**src/rtl/uart_pkg.sv**
```systemverilog
// Shared UART definitions: receiver state encoding and parity-mode constants
// common to the transmitter and receiver.
package uart_pkg;

  typedef enum logic [2:0] {
    IDLE,
    START,
    DATA,
    PARITY,
    STOP,
    BREAK
  } rx_state_t;

  localparam int PARITY_EVEN = 0;
  localparam int PARITY_ODD  = 1;

endpackage

```
**src/rtl/sync_2ff.sv**
```systemverilog
// Single-bit two-flop synchronizer for an asynchronous input. The flops reset
// to 1 so that an idle-high serial line stays quiet across reset.
module sync_2ff (
  input  logic clk,
  input  logic RSTn,
  input  logic i_d,
  output logic o_q
);

  logic r_meta;
  logic r_sync;

  always_ff @(posedge clk or negedge RSTn) begin
    if (!RSTn) begin
      r_meta <= 1'b1;
      r_sync <= 1'b1;
    end else begin
      r_meta <= i_d;
      r_sync <= r_meta;
    end
  end

  assign o_q = r_sync;

endmodule

```
**src/rtl/uart_rx_fsm.sv**
```systemverilog
// UART receiver: start/data/parity/stop framing with mid-bit sampling, parallel
// output with a one-cycle valid strobe, and parity/framing error flags.
module uart_rx_fsm
  import uart_pkg::*;
#(
  parameter int divisor     = 10,
  parameter int rx_num_bits = 8,
  parameter int parity      = PARITY_EVEN
) (
  input  logic       clk,
  input  logic       RSTn,
  input  logic       RX,
  output logic [7:0] data_out,
  output logic       data_valid,
  output logic       parity_err,
  output logic       frame_err
);

  localparam logic [31:0] HALF_M1  = 32'(divisor / 2 - 1);
  localparam logic [31:0] BIT_M1   = 32'(divisor - 1);
  localparam logic [3:0]  LAST_BIT = 4'(rx_num_bits - 1);
  localparam logic [7:0]  MASK     = 8'((1 << rx_num_bits) - 1);

  rx_state_t   r_state;
  rx_state_t   w_next;
  logic        w_rx_s;
  logic        r_rx_prev;
  logic        w_fall;
  logic [31:0] r_baud_cnt;
  logic [3:0]  r_bit_cnt;
  logic [7:0]  r_shift;
  logic        r_par_bit;
  logic        w_half;
  logic        w_tick;
  logic [7:0]  w_data;
  logic [7:0]  r_data_out;
  logic        r_data_valid;
  logic        r_parity_err;
  logic        r_frame_err;

  function automatic logic f_parity_exp(input logic [7:0] d);
    return (parity == PARITY_ODD) ? ~^d : ^d;
  endfunction

  sync_2ff u_sync (
    .clk  (clk),
    .RSTn (RSTn),
    .i_d  (RX),
    .o_q  (w_rx_s)
  );

  always_ff @(posedge clk or negedge RSTn) begin
    if (!RSTn) r_rx_prev <= 1'b1;
    else       r_rx_prev <= w_rx_s;
  end

  assign w_fall = r_rx_prev & ~w_rx_s;
  assign w_half = (r_baud_cnt == HALF_M1);
  assign w_tick = (r_baud_cnt == BIT_M1);
  assign w_data = r_shift & MASK;

  always_ff @(posedge clk or negedge RSTn) begin
    if (!RSTn) r_state <= IDLE;
    else       r_state <= w_next;
  end

  always_comb begin
    w_next = r_state;
    case (r_state)
      IDLE:    if (w_fall) w_next = START;
      START:   if (w_half) w_next = w_rx_s ? IDLE : DATA;
      DATA:    if (w_tick && (r_bit_cnt == LAST_BIT)) w_next = PARITY;
      PARITY:  if (w_tick) w_next = STOP;
      STOP:    if (w_tick) w_next = w_rx_s ? IDLE : BREAK;
      BREAK:   if (w_rx_s) w_next = IDLE;
      default: w_next = IDLE;
    endcase
  end

  always_ff @(posedge clk or negedge RSTn) begin
    if (!RSTn) begin
      r_baud_cnt   <= '0;
      r_bit_cnt    <= '0;
      r_shift      <= '0;
      r_par_bit    <= 1'b0;
      r_data_out   <= '0;
      r_data_valid <= 1'b0;
      r_parity_err <= 1'b0;
      r_frame_err  <= 1'b0;
    end else begin
      r_data_valid <= 1'b0;
      case (r_state)
        START: begin
          if (w_half) begin
            r_baud_cnt <= '0;
            r_bit_cnt  <= '0;
          end else begin
            r_baud_cnt <= r_baud_cnt + 32'd1;
          end
        end
        DATA: begin
          if (w_tick) begin
            r_shift[r_bit_cnt[2:0]] <= w_rx_s;
            r_bit_cnt               <= r_bit_cnt + 4'd1;
            r_baud_cnt              <= '0;
          end else begin
            r_baud_cnt <= r_baud_cnt + 32'd1;
          end
        end
        PARITY: begin
          if (w_tick) begin
            r_par_bit  <= w_rx_s;
            r_baud_cnt <= '0;
          end else begin
            r_baud_cnt <= r_baud_cnt + 32'd1;
          end
        end
        STOP: begin
          if (w_tick) begin
            r_data_out   <= w_data;
            r_parity_err <= r_par_bit ^ f_parity_exp(w_data);
            r_frame_err  <= ~w_rx_s;
            r_data_valid <= 1'b1;
            r_baud_cnt   <= '0;
          end else begin
            r_baud_cnt <= r_baud_cnt + 32'd1;
          end
        end
        default: begin
          // IDLE and BREAK keep the counters parked at zero.
          r_baud_cnt <= '0;
          r_bit_cnt  <= '0;
        end
      endcase
    end
  end

  assign data_out   = r_data_out;
  assign data_valid = r_data_valid;
  assign parity_err = r_parity_err;
  assign frame_err  = r_frame_err;

endmodule

```
**config.mk**
```make
export PLATFORM = asap7
export DESIGN_NAME = uart_rx_fsm
export DESIGN_NICKNAME = d
export VERILOG_FILES = /design/src/rtl/uart_pkg.sv /design/src/rtl/sync_2ff.sv /design/src/rtl/uart_rx_fsm.sv
export SDC_FILE = /design/constraint.sdc
export NUM_CORES = 1
export LEC_CHECK = 0
export ABC_CLOCK_PERIOD_IN_PS = 330
export BUFFER_PORTS_ARGS = -buffer_cell BUFx2_ASAP7_75t_R
export CORE_MARGIN = 1.2
export CORE_UTILIZATION = 56
export CORNER = TC
export CTS_CLUSTER_SIZE = 10
export DETAILED_ROUTE_END_ITERATION = 16
export PLACE_DENSITY = 0.78
export SYNTH_ARGS = -nofsm -noshare
export SYNTH_HDL_FRONTEND = slang
export SYNTH_SLANG_ARGS = --single-unit
```
**constraint.sdc**
```tcl
# times in ps, capacitances in fF
create_clock -name clk -period 330 [get_ports clk]
set_input_delay 66 -clock clk [delete_from_list [all_inputs] [get_ports clk]]
set_output_delay 66 -clock clk [all_outputs]
set_load 3 [all_outputs]
```
==> reports/summary.txt, run 1 <==
PD cells -> 8740 nW/um^2
WL M2 -> 341 um
Critical path fanouts, max -> 4
Maximum VDD drop -> 4.27 mV
Final worst path period need -> 323 ps
Worst slack, placed -> 0.422 ps
Vias in the first global route -> 3,091
Die X -> 11.7 um
Post-synthesis simple-gate area fraction -> 33.1%
Power Total -> 0.000507 W
Initial DRC count -> 69
Detailed Route WL -> 869 um
Area contributors post-synth -> DFFASRHQNx1, NAND2x1, AND3x1, OR3x1, OA21x2
Reg2reg start -> r_baud_cnt[14]$_DFF_PN0_
Top cell family by delay on the critical path -> simple AND/OR/NAND/NOR gates
Top_reg_cell synth -> DFFASRHQNx1
Global-route wire length before repair -> 1.44 mm
Buffers & Inverters on Critical Path -> 1
Worst Tran Pin Value -> 113 ps
DRC viols -> 0
Slew HR -> 64.7%
Net switching power -> 0.000196 W
GRT overflow -> 0
Number of routed nets with antenna violations -> 0
Maxcap violations -> 0
DR WL M3 -> 410 um
Fmax -> 3100 MHz
Unique masters post-synth -> 29
Port bufs -> 13
Combinational share of power -> 39.6%
Final setup vio count -> 0
Cell breakdown of the critical path -> OR4x1 > OR4x1 > OR3x1 > BUFx3 > OR3x1 > NAND2x1 > AND3x1
CTS clock-pin slew for the worst setup and hold paths -> 29 ps
Finished Core Util -> 70.8%
Share of layout cells above drive strength 1 -> 29.8%
Switching part of the total -> 38.8%
Number of H-tree levels -> 3
Sinks on the clock net -> 62
TritonCTS clock tree -> done
R2R Setup Slk -> 7 ps
Post-synthesis adder-cell area fraction -> 0%
Cts repair resizes -> 0
Area Overhead vs Synth -> 20.3%
Asr flop ratio synth -> 100%
Pin count of the biggest net entering global routing -> 40
Outcome -> finished, final reports clean
Mapped Cells -> 324
CP max-delay cell -> DFFASRHQNx1
Kind of critical path -> reg2reg
WHS -> 17.0 ps
Largest family of logic cells by synthesized area -> simple AND/OR/NAND/NOR gates
Worst-case clock buffer depth -> 2
Die area -> 136 um^2
Synth warn -> 1
Total GRT Usage -> 8.05%
Synth Cell Area -> 48.2 um^2
Worst-Skew Late Latency -> 61 ps
Period Utilization, post-route -> 97.9%
Seq/Total Area, Yosys -> 48.8%
Routed vias -> 3,529
Compound-Gate Fraction of Synth Area -> 10.3%
RSZ-0062 raised after global routing -> no
Max Slew Vio Count -> 0
CP startpoint -> r_baud_cnt[14]$_DFF_PN0_
Max stage delay on crit path -> 69 ps
Vias/cell -> 6.93
Top post-synthesis cells by count -> DFFASRHQNx1, NAND2x1, AND3x1
M4 wire length -> 99 um
Num CTS Buffers -> 9
Initial Utilization -> 58.9%
Mean Syn Cell Area -> 0.149 um^2
Flops & latches, synth -> 62
Core footprint -> 81.8 um^2
Top Ports -> 14
Row count -> 33
Die span in y -> 11.7 um
Synthesized-area fraction occupied by xor and xnor cells -> 3.66%
Crit path arrival time -> 366 ps
Synth top area share -> 48.8%
Final #Nets -> 442
Ant diodes -> 0
WL per Instance -> 1.71 um
CP endpoint kind -> register
Fin worst setup slack -> 7.04 ps
GP Congestion -> 0.586
CP startpoint kind -> register
DP HPWL -> 640 um
Setup TNS -> 0 ps
Pleak -> 47.5 nW
Final hold vios -> 0
Worst hold-check path type -> in2async
Setup Skew -> 5.24 ps
Worst EP required -> 373 ps
Root Driver -> BUFx2
Drt pass-1 iters -> 3
Most numerous cell in the Yosys netlist -> DFFASRHQNx1
Biggest area consumer among synthesized cells -> DFFASRHQNx1
Cell-internal power -> 0.000310 W
Sequential Power Share -> 32.3%
Clock power frac -> 28.1%
## power by group through the flow
stage               sequential, W  clock, W  combinational, W
floorplan                0.000173         0          0.000158
global route             0.000165  0.000149          0.000211
global placement         0.000169         0          0.000193
finish                   0.000164  0.000142          0.000201
CTS                      0.000164  0.000142          0.000200
detailed placement       0.000170         0          0.000195
## routing by layer
metal  part of all wire (%)  up-vias  global-route usage [%]
M7                        0        -                       0
M6                        0        0                       0
M5                      2.0        0                    2.49
M4                       11       18                    2.27
M3                       47      239                    14.5
M2                       39     1960                    20.5
M1                        -     1312                       -
## metrics by stage
step                cell area (um^2)  std cells
floorplan                       50.9        385
global placement                56.1        489
detailed placement              56.1        489
CTS                             57.6        505
global route                    57.9        509
finish                          57.9        509
## layout by cell type, fill, tap and decap left out, types with 7 or more instances in the layout
cell type and count:
OA21x2 19, INVx1 23, XNOR2x2 7, AND5x1 8, AND2x2 10, DFFASRHQNx1 62, OR4x1 15, AND3x1 33
AND4x1 14, TIEHIx1 62, BUFx2 26, NAND2x1 41, BUFx3 39, OR2x2 14, OR3x1 28
## layout make-up
type                            count  area (um^2)
Clock buffer                       15         1.43
Fill cell                         445         23.9
Inverter                           23         1.01
Multi-Input combinational cell    226         22.6
Sequential cell                    62         23.5
Tap cell                           66         1.92
Tie cell                           62         2.71
Timing Repair Buffer               55         4.72
## cells by family after synthesis
group | Yosys count
other | 1
flip-flops | 62
AND/OR/NAND/NOR | 172
AO/OA/AOI/OAI | 43
buffers and inverters | 35
XOR/XNOR | 11
## state kept, by name, indices dropped and copies added, names as in the netlist
register,cells
r_bit_cnt,4
frame_err,1
data_valid,1
r_par_bit,1
u_sync.r_meta,1
data_out,8
parity_err,1
r_state,3
r_rx_prev,1
r_shift,8
u_sync.o_q,1
r_baud_cnt,32
## repair_timing
item                                   in CTS  in global routing
endpoints found under the hold margin       0                  1
pin swaps                                   0                  3
hold buffers                                0                  1
setup endpoints to repair                   1                  3
setup buffers                               1                  3
## worst register-to-register path, stage delays in order (launching register included)
cell and delay (ps):
DFFASRHQNx1 69, OR4x1 50, OR4x1 45, OR3x1 41, BUFx3 27, OR3x1 34, NAND2x1 13, AND3x1 27
## final timing paths
path,end,cells after the start
worst max-delay path,r_baud_cnt[30]$_DFF_PN0_,7
worst min-delay path,r_state[0]$_DFFE_PN0P_,1
worst max register to register,r_baud_cnt[30]$_DFF_PN0_,7
worst min register to register,u_sync.o_q$_DFF_PN1_,1
max in group asynchronous,r_baud_cnt[25]$_DFF_PN0_,2
min in group clk,u_sync.r_meta$_DFF_PN1_,2
Note: power is estimated with default switching activity, not from simulation.
==> inputs of run 2 (changes only) <==
MAX_ROUTING_LAYER = M5   (was not set)
==> reports/summary.txt, run 2 (synthesis results as in run 1) <==
Global-route wire length before repair -> 1.46 mm
Core footprint -> 81.8 um^2
Share of layout cells above drive strength 1 -> 30.0%
Kind of critical path -> reg2reg
Worst reg-to-reg path cell count -> 6
PD cells -> 8750 nW/um^2
Placed Area -> 56.1 um^2
Maximum VDD drop -> 3.61 mV
Worst Setup EP -> r_baud_cnt[31]$_DFF_PN0_
WHS -> 11.3 ps
Number of routed nets with antenna violations -> 0
Max Slew Vio Count -> 0
Period Utilization, post-route -> 98.1%
CP startpoint kind -> register
Most frequent cells in the layout -> DFFASRHQNx1, TIEHIx1, NAND2x1
Final worst path period need -> 324 ps
CP startpoint -> r_baud_cnt[18]$_DFF_PN0_
Fmax -> 3090 MHz
Num CTS Buffers -> 9
Crit path arrival time -> 370 ps
Vias in the first global route -> 3,162
Initial Utilization -> 58.9%
RSZ-0062 raised after global routing -> no
Flip-flop count of the largest register after layout -> 32
Sinks on the clock net -> 62
Fin area -> 57.9 um^2
Worst EP required -> 376 ps
CP endpoint kind -> register
Initial DRC count -> 77
Port bufs -> 13
Final setup vio count -> 0
Root Driver -> BUFx2
Worst r2r dst -> r_baud_cnt[31]$_DFF_PN0_
CTS clock-pin slew for the worst setup and hold paths -> 34 ps
Ant diodes -> 0
Routed vias -> 3,476
Setup Skew -> 6.41 ps
Worst-Skew Late Latency -> 64 ps
GP Congestion -> 0.632
Number of H-tree levels -> 3
Critical path fanouts, max -> 6
Finished Core Util -> 70.8%
Worst hold-check path type -> in2async
R2R Setup Slk -> 6 ps
Vias/cell -> 6.82
Most flops, register -> r_baud_cnt
Pin count of the biggest net entering global routing -> 41
Die span in y -> 11.7 um
Slew HR -> 65.7%
Top Ports -> 14
Maxcap violations -> 0
DP HPWL -> 641 um
GRT overflow -> 0
Drt pass-1 iters -> 4
Final hold vios -> 0
Total GRT Usage -> 10.7%
Area Overhead vs Synth -> 20.3%
Final #Nets -> 442
Reg2reg start -> r_baud_cnt[18]$_DFF_PN0_
Pleak -> 47.4 nW
Row count -> 33
Setup TNS -> 0 ps
Die X -> 11.7 um
Worst Tran Pin Value -> 110 ps
TritonCTS clock tree -> done
Cts repair resizes -> 0
WL per Instance -> 1.72 um
Outcome -> finished, final reports clean
DRC viols -> 0
Die area -> 136 um^2
Worst-case clock buffer depth -> 2
Detailed Route WL -> 876 um
[run 2: timing repair]
action,in CTS,in global routing
pin swaps,0,1
setup buffers,2,2
hold buffers,1,0
hold endpoints to repair,1,0
setup endpoints to repair,2,2
[run 2: per-layer routing]
| layer | vias to the layer above | global-route usage [%] | wire length, um |
|---|---|---|---|
| M6 | 0 | - | 0 |
| M2 | 1936 | 19.9 | 343 |
| M4 | 17 | 1.85 | 83 |
| M7 | - | - | 0 |
| M5 | 0 | 2.49 | 17 |
| M1 | 1313 | - | - |
| M3 | 210 | 15.9 | 432 |
[run 2: final cells by class]
class | count | area (um^2)
fillers | 433 | 23.9
flip-flops and latches | 62 | 23.5
multi-input cells | 226 | 22.6
repair buffers | 55 | 4.72
tie cells | 62 | 2.71
well taps | 66 | 1.92
clock buffers | 11 | 1.04
inverters | 23 | 1.01
clock inverters | 5 | 0.379
[run 2: per-stage QoR]
step	total power (W)	setup slack [ps]	instances
CTS	0.000506	4.87	508
global route	0.000525	0.926	510
global placement	0.000363	7.70	489
detailed placement	0.000365	4.91	489
finish	0.000507	6.12	510
floorplan	0.000332	-31.6	385
[run 2: worst max-delay path: stages (launching register included)]
cell	delay, ps
DFFASRHQNx1	84
OR3x1	43
OR4x1	40
OR3x1	40
OR4x1	45
XOR2x2	37
AND2x4	18
[run 2: worst min-delay path by stage]
stage / start / to / slack [ps] / cells past startpoint
after floorplan: RSTn / r_rx_prev$_DFF_PN1_ / 39 / 0
after global placement: u_sync.r_meta$_DFF_PN1_ / u_sync.o_q$_DFF_PN1_ / 47 / 1
after detailed placement: u_sync.r_meta$_DFF_PN1_ / u_sync.o_q$_DFF_PN1_ / 48 / 1
after CTS: RSTn / r_state[0]$_DFFE_PN0P_ / 10 / 1
after global routing: RSTn / r_state[0]$_DFFE_PN0P_ / 9 / 1
final: RSTn / r_state[0]$_DFFE_PN0P_ / 11 / 1
[run 2: power breakdown]
group | switching (W) | internal, W | total, W
Clock | 0.0000840 | 0.0000563 | 0.000140
Sequential | 0.0000132 | 0.000151 | 0.000164
Combinational | 0.000110 | 0.0000923 | 0.000203
Total | 0.000208 | 0.000299 | 0.000507
==> inputs of run 3 (changes only) <==
REMOVE_ABC_BUFFERS = 1   (was not set)
==> reports/summary.txt, run 3 (synthesis results as in run 1) <==
Drt pass-1 iters -> 3
Initial DRC count -> 45
Number of routed nets with antenna violations -> 0
Top Ports -> 14
Maximum VDD drop -> 3.42 mV
DRC viols -> 0
Final setup vio count -> 0
Final hold vios -> 0
Pleak -> 48.7 nW
Vias/cell -> 6.76
Placed Area -> 56.5 um^2
Die span in y -> 11.7 um
Max Slew Vio Count -> 0
Flip-flop count of the largest register after layout -> 32
Sinks on the clock net -> 62
Crit path arrival time -> 374 ps
Final #Nets -> 449
Die area -> 136 um^2
Critical path fanouts, max -> 6
Core footprint -> 81.8 um^2
Worst hold-check path type -> in2async
Num CTS Buffers -> 9
Number of H-tree levels -> 3
Worst Tran Pin Value -> 91.9 ps
Port bufs -> 13
WL per Instance -> 1.69 um
Global-route wire length before repair -> 1.45 mm
Worst-Skew Late Latency -> 64 ps
Fillers -> 415
Vias in the first global route -> 3,194
Period Utilization, post-route -> 99.7%
GP Congestion -> 0.644
Maxcap violations -> 0
Most frequent cells in the layout -> DFFASRHQNx1, TIEHIx1, BUFx3
Initial Utilization -> 58.9%
TritonCTS clock tree -> done
Ant diodes -> 0
Setup Skew -> 6.65 ps
Row count -> 33
Fin area -> 58.7 um^2
Total GRT Usage -> 10.6%
RSZ-0062 raised after global routing -> yes
Root Driver -> BUFx2
Fmax -> 3040 MHz
Worst EP required -> 375 ps
Slew HR -> 71.3%
PD cells -> 8860 nW/um^2
Worst-case clock buffer depth -> 2
DP HPWL -> 661 um
GRT overflow -> 0
Pin count of the biggest net entering global routing -> 28
Placed Cells -> 493
Area Overhead vs Synth -> 21.9%
Area taken by multi-input logic gates -> 22.7 um^2
Die X -> 11.7 um
Final worst path period need -> 329 ps
Routed vias -> 3,496
CTS clock-pin slew for the worst setup and hold paths -> 34 ps
Fin cells -> 517
FF/Latch Area -> 23.5 um^2
CP startpoint kind -> register
Most flops, register -> r_baud_cnt
Share of layout cells above drive strength 1 -> 31.5%
Outcome -> finished, final reports clean
Detailed Route WL -> 875 um
CP endpoint kind -> register
Kind of critical path -> reg2reg
-- run 3: cell types whose count changed in the layout (fill, tap and decap cells not counted), sizes merged --
cell  previous run  this run
INV             28        27
BUF             66        74
-- run 3: report_power, final --
group	internal (W)	switching [W]	leakage (nW)
sequential	0.000151	0.0000122	8.94
clock	0.0000591	0.0000837	1.64
combinational	0.0000993	0.000115	38.1
-- run 3: path summary, 6_finish.rpt --
check | startpoint | endpoint | slack [ps] | cells after the start
max | r_baud_cnt[1]$_DFF_PN0_ | r_baud_cnt[30]$_DFF_PN0_ | 0.9 | 7
min | RSTn | r_baud_cnt[21]$_DFF_PN0_ | 6 | 1
max reg2reg | r_baud_cnt[1]$_DFF_PN0_ | r_baud_cnt[30]$_DFF_PN0_ | 0.9 | 7
min reg2reg | u_sync.r_meta$_DFF_PN1_ | u_sync.o_q$_DFF_PN1_ | 46 | 1
max in group asynchronous | RSTn | r_rx_prev$_DFF_PN1_ | 229 | 2
min in group clk | RX | u_sync.r_meta$_DFF_PN1_ | 14 | 2
-- run 3: repair_timing --
action | CTS | global route
hold endpoints to repair | 1 | 0
setup endpoints to repair | 7 | 16
hold buffers | 1 | 0
pin swaps | 1 | 6
gates resized for setup | 1 | 1
setup buffers | 5 | 2
-- run 3: area by class of cell --
cell class | count | share of cell area (%)
clock buffers | 12 | 1.89
clock inverters | 4 | 0.596
inverters | 23 | 1.71
multi-input cells | 226 | 38.7
flip-flops and latches | 62 | 40.0
well taps | 66 | 3.28
tie cells | 62 | 4.62
repair buffers | 62 | 9.19
-- run 3: stage by stage --
stage	worst slack [ps]	power, W	util [%]	hold slack (ps)	setup TNS [ps]
floorplan	-35.9	0.000322	-	39.3	-108
global placement	4.71	0.000370	69.1	46.9	0
detailed placement	-0.0901	0.000373	69.1	48.3	-0.0901
CTS	-0.703	0.000516	71.5	8.08	-0.703
global route	-4.73	0.000537	71.8	4.77	-8.10
finish	0.855	0.000520	71.8	5.74	0
-- run 3: layer usage --
| layer | vias up | wire length [um] | global-route usage (%) |
|---|---|---|---|
| M7 | - | 0 | - |
| M2 | 1930 | 322 | 19.6 |
| M3 | 221 | 449 | 16.2 |
| M5 | 0 | 15 | 2.46 |
| M4 | 18 | 87 | 1.65 |
| M1 | 1327 | - | - |
| M6 | 0 | 0 | - |
-- run 3: critical path, cell delays in order (launching register included) --
cell	delay, ps
DFFASRHQNx1	77
OR5x1	51
OR4x1	41
OR3x1	38
BUFx3	27
OR3x1	33
NAND2x1	14
AND3x1	28
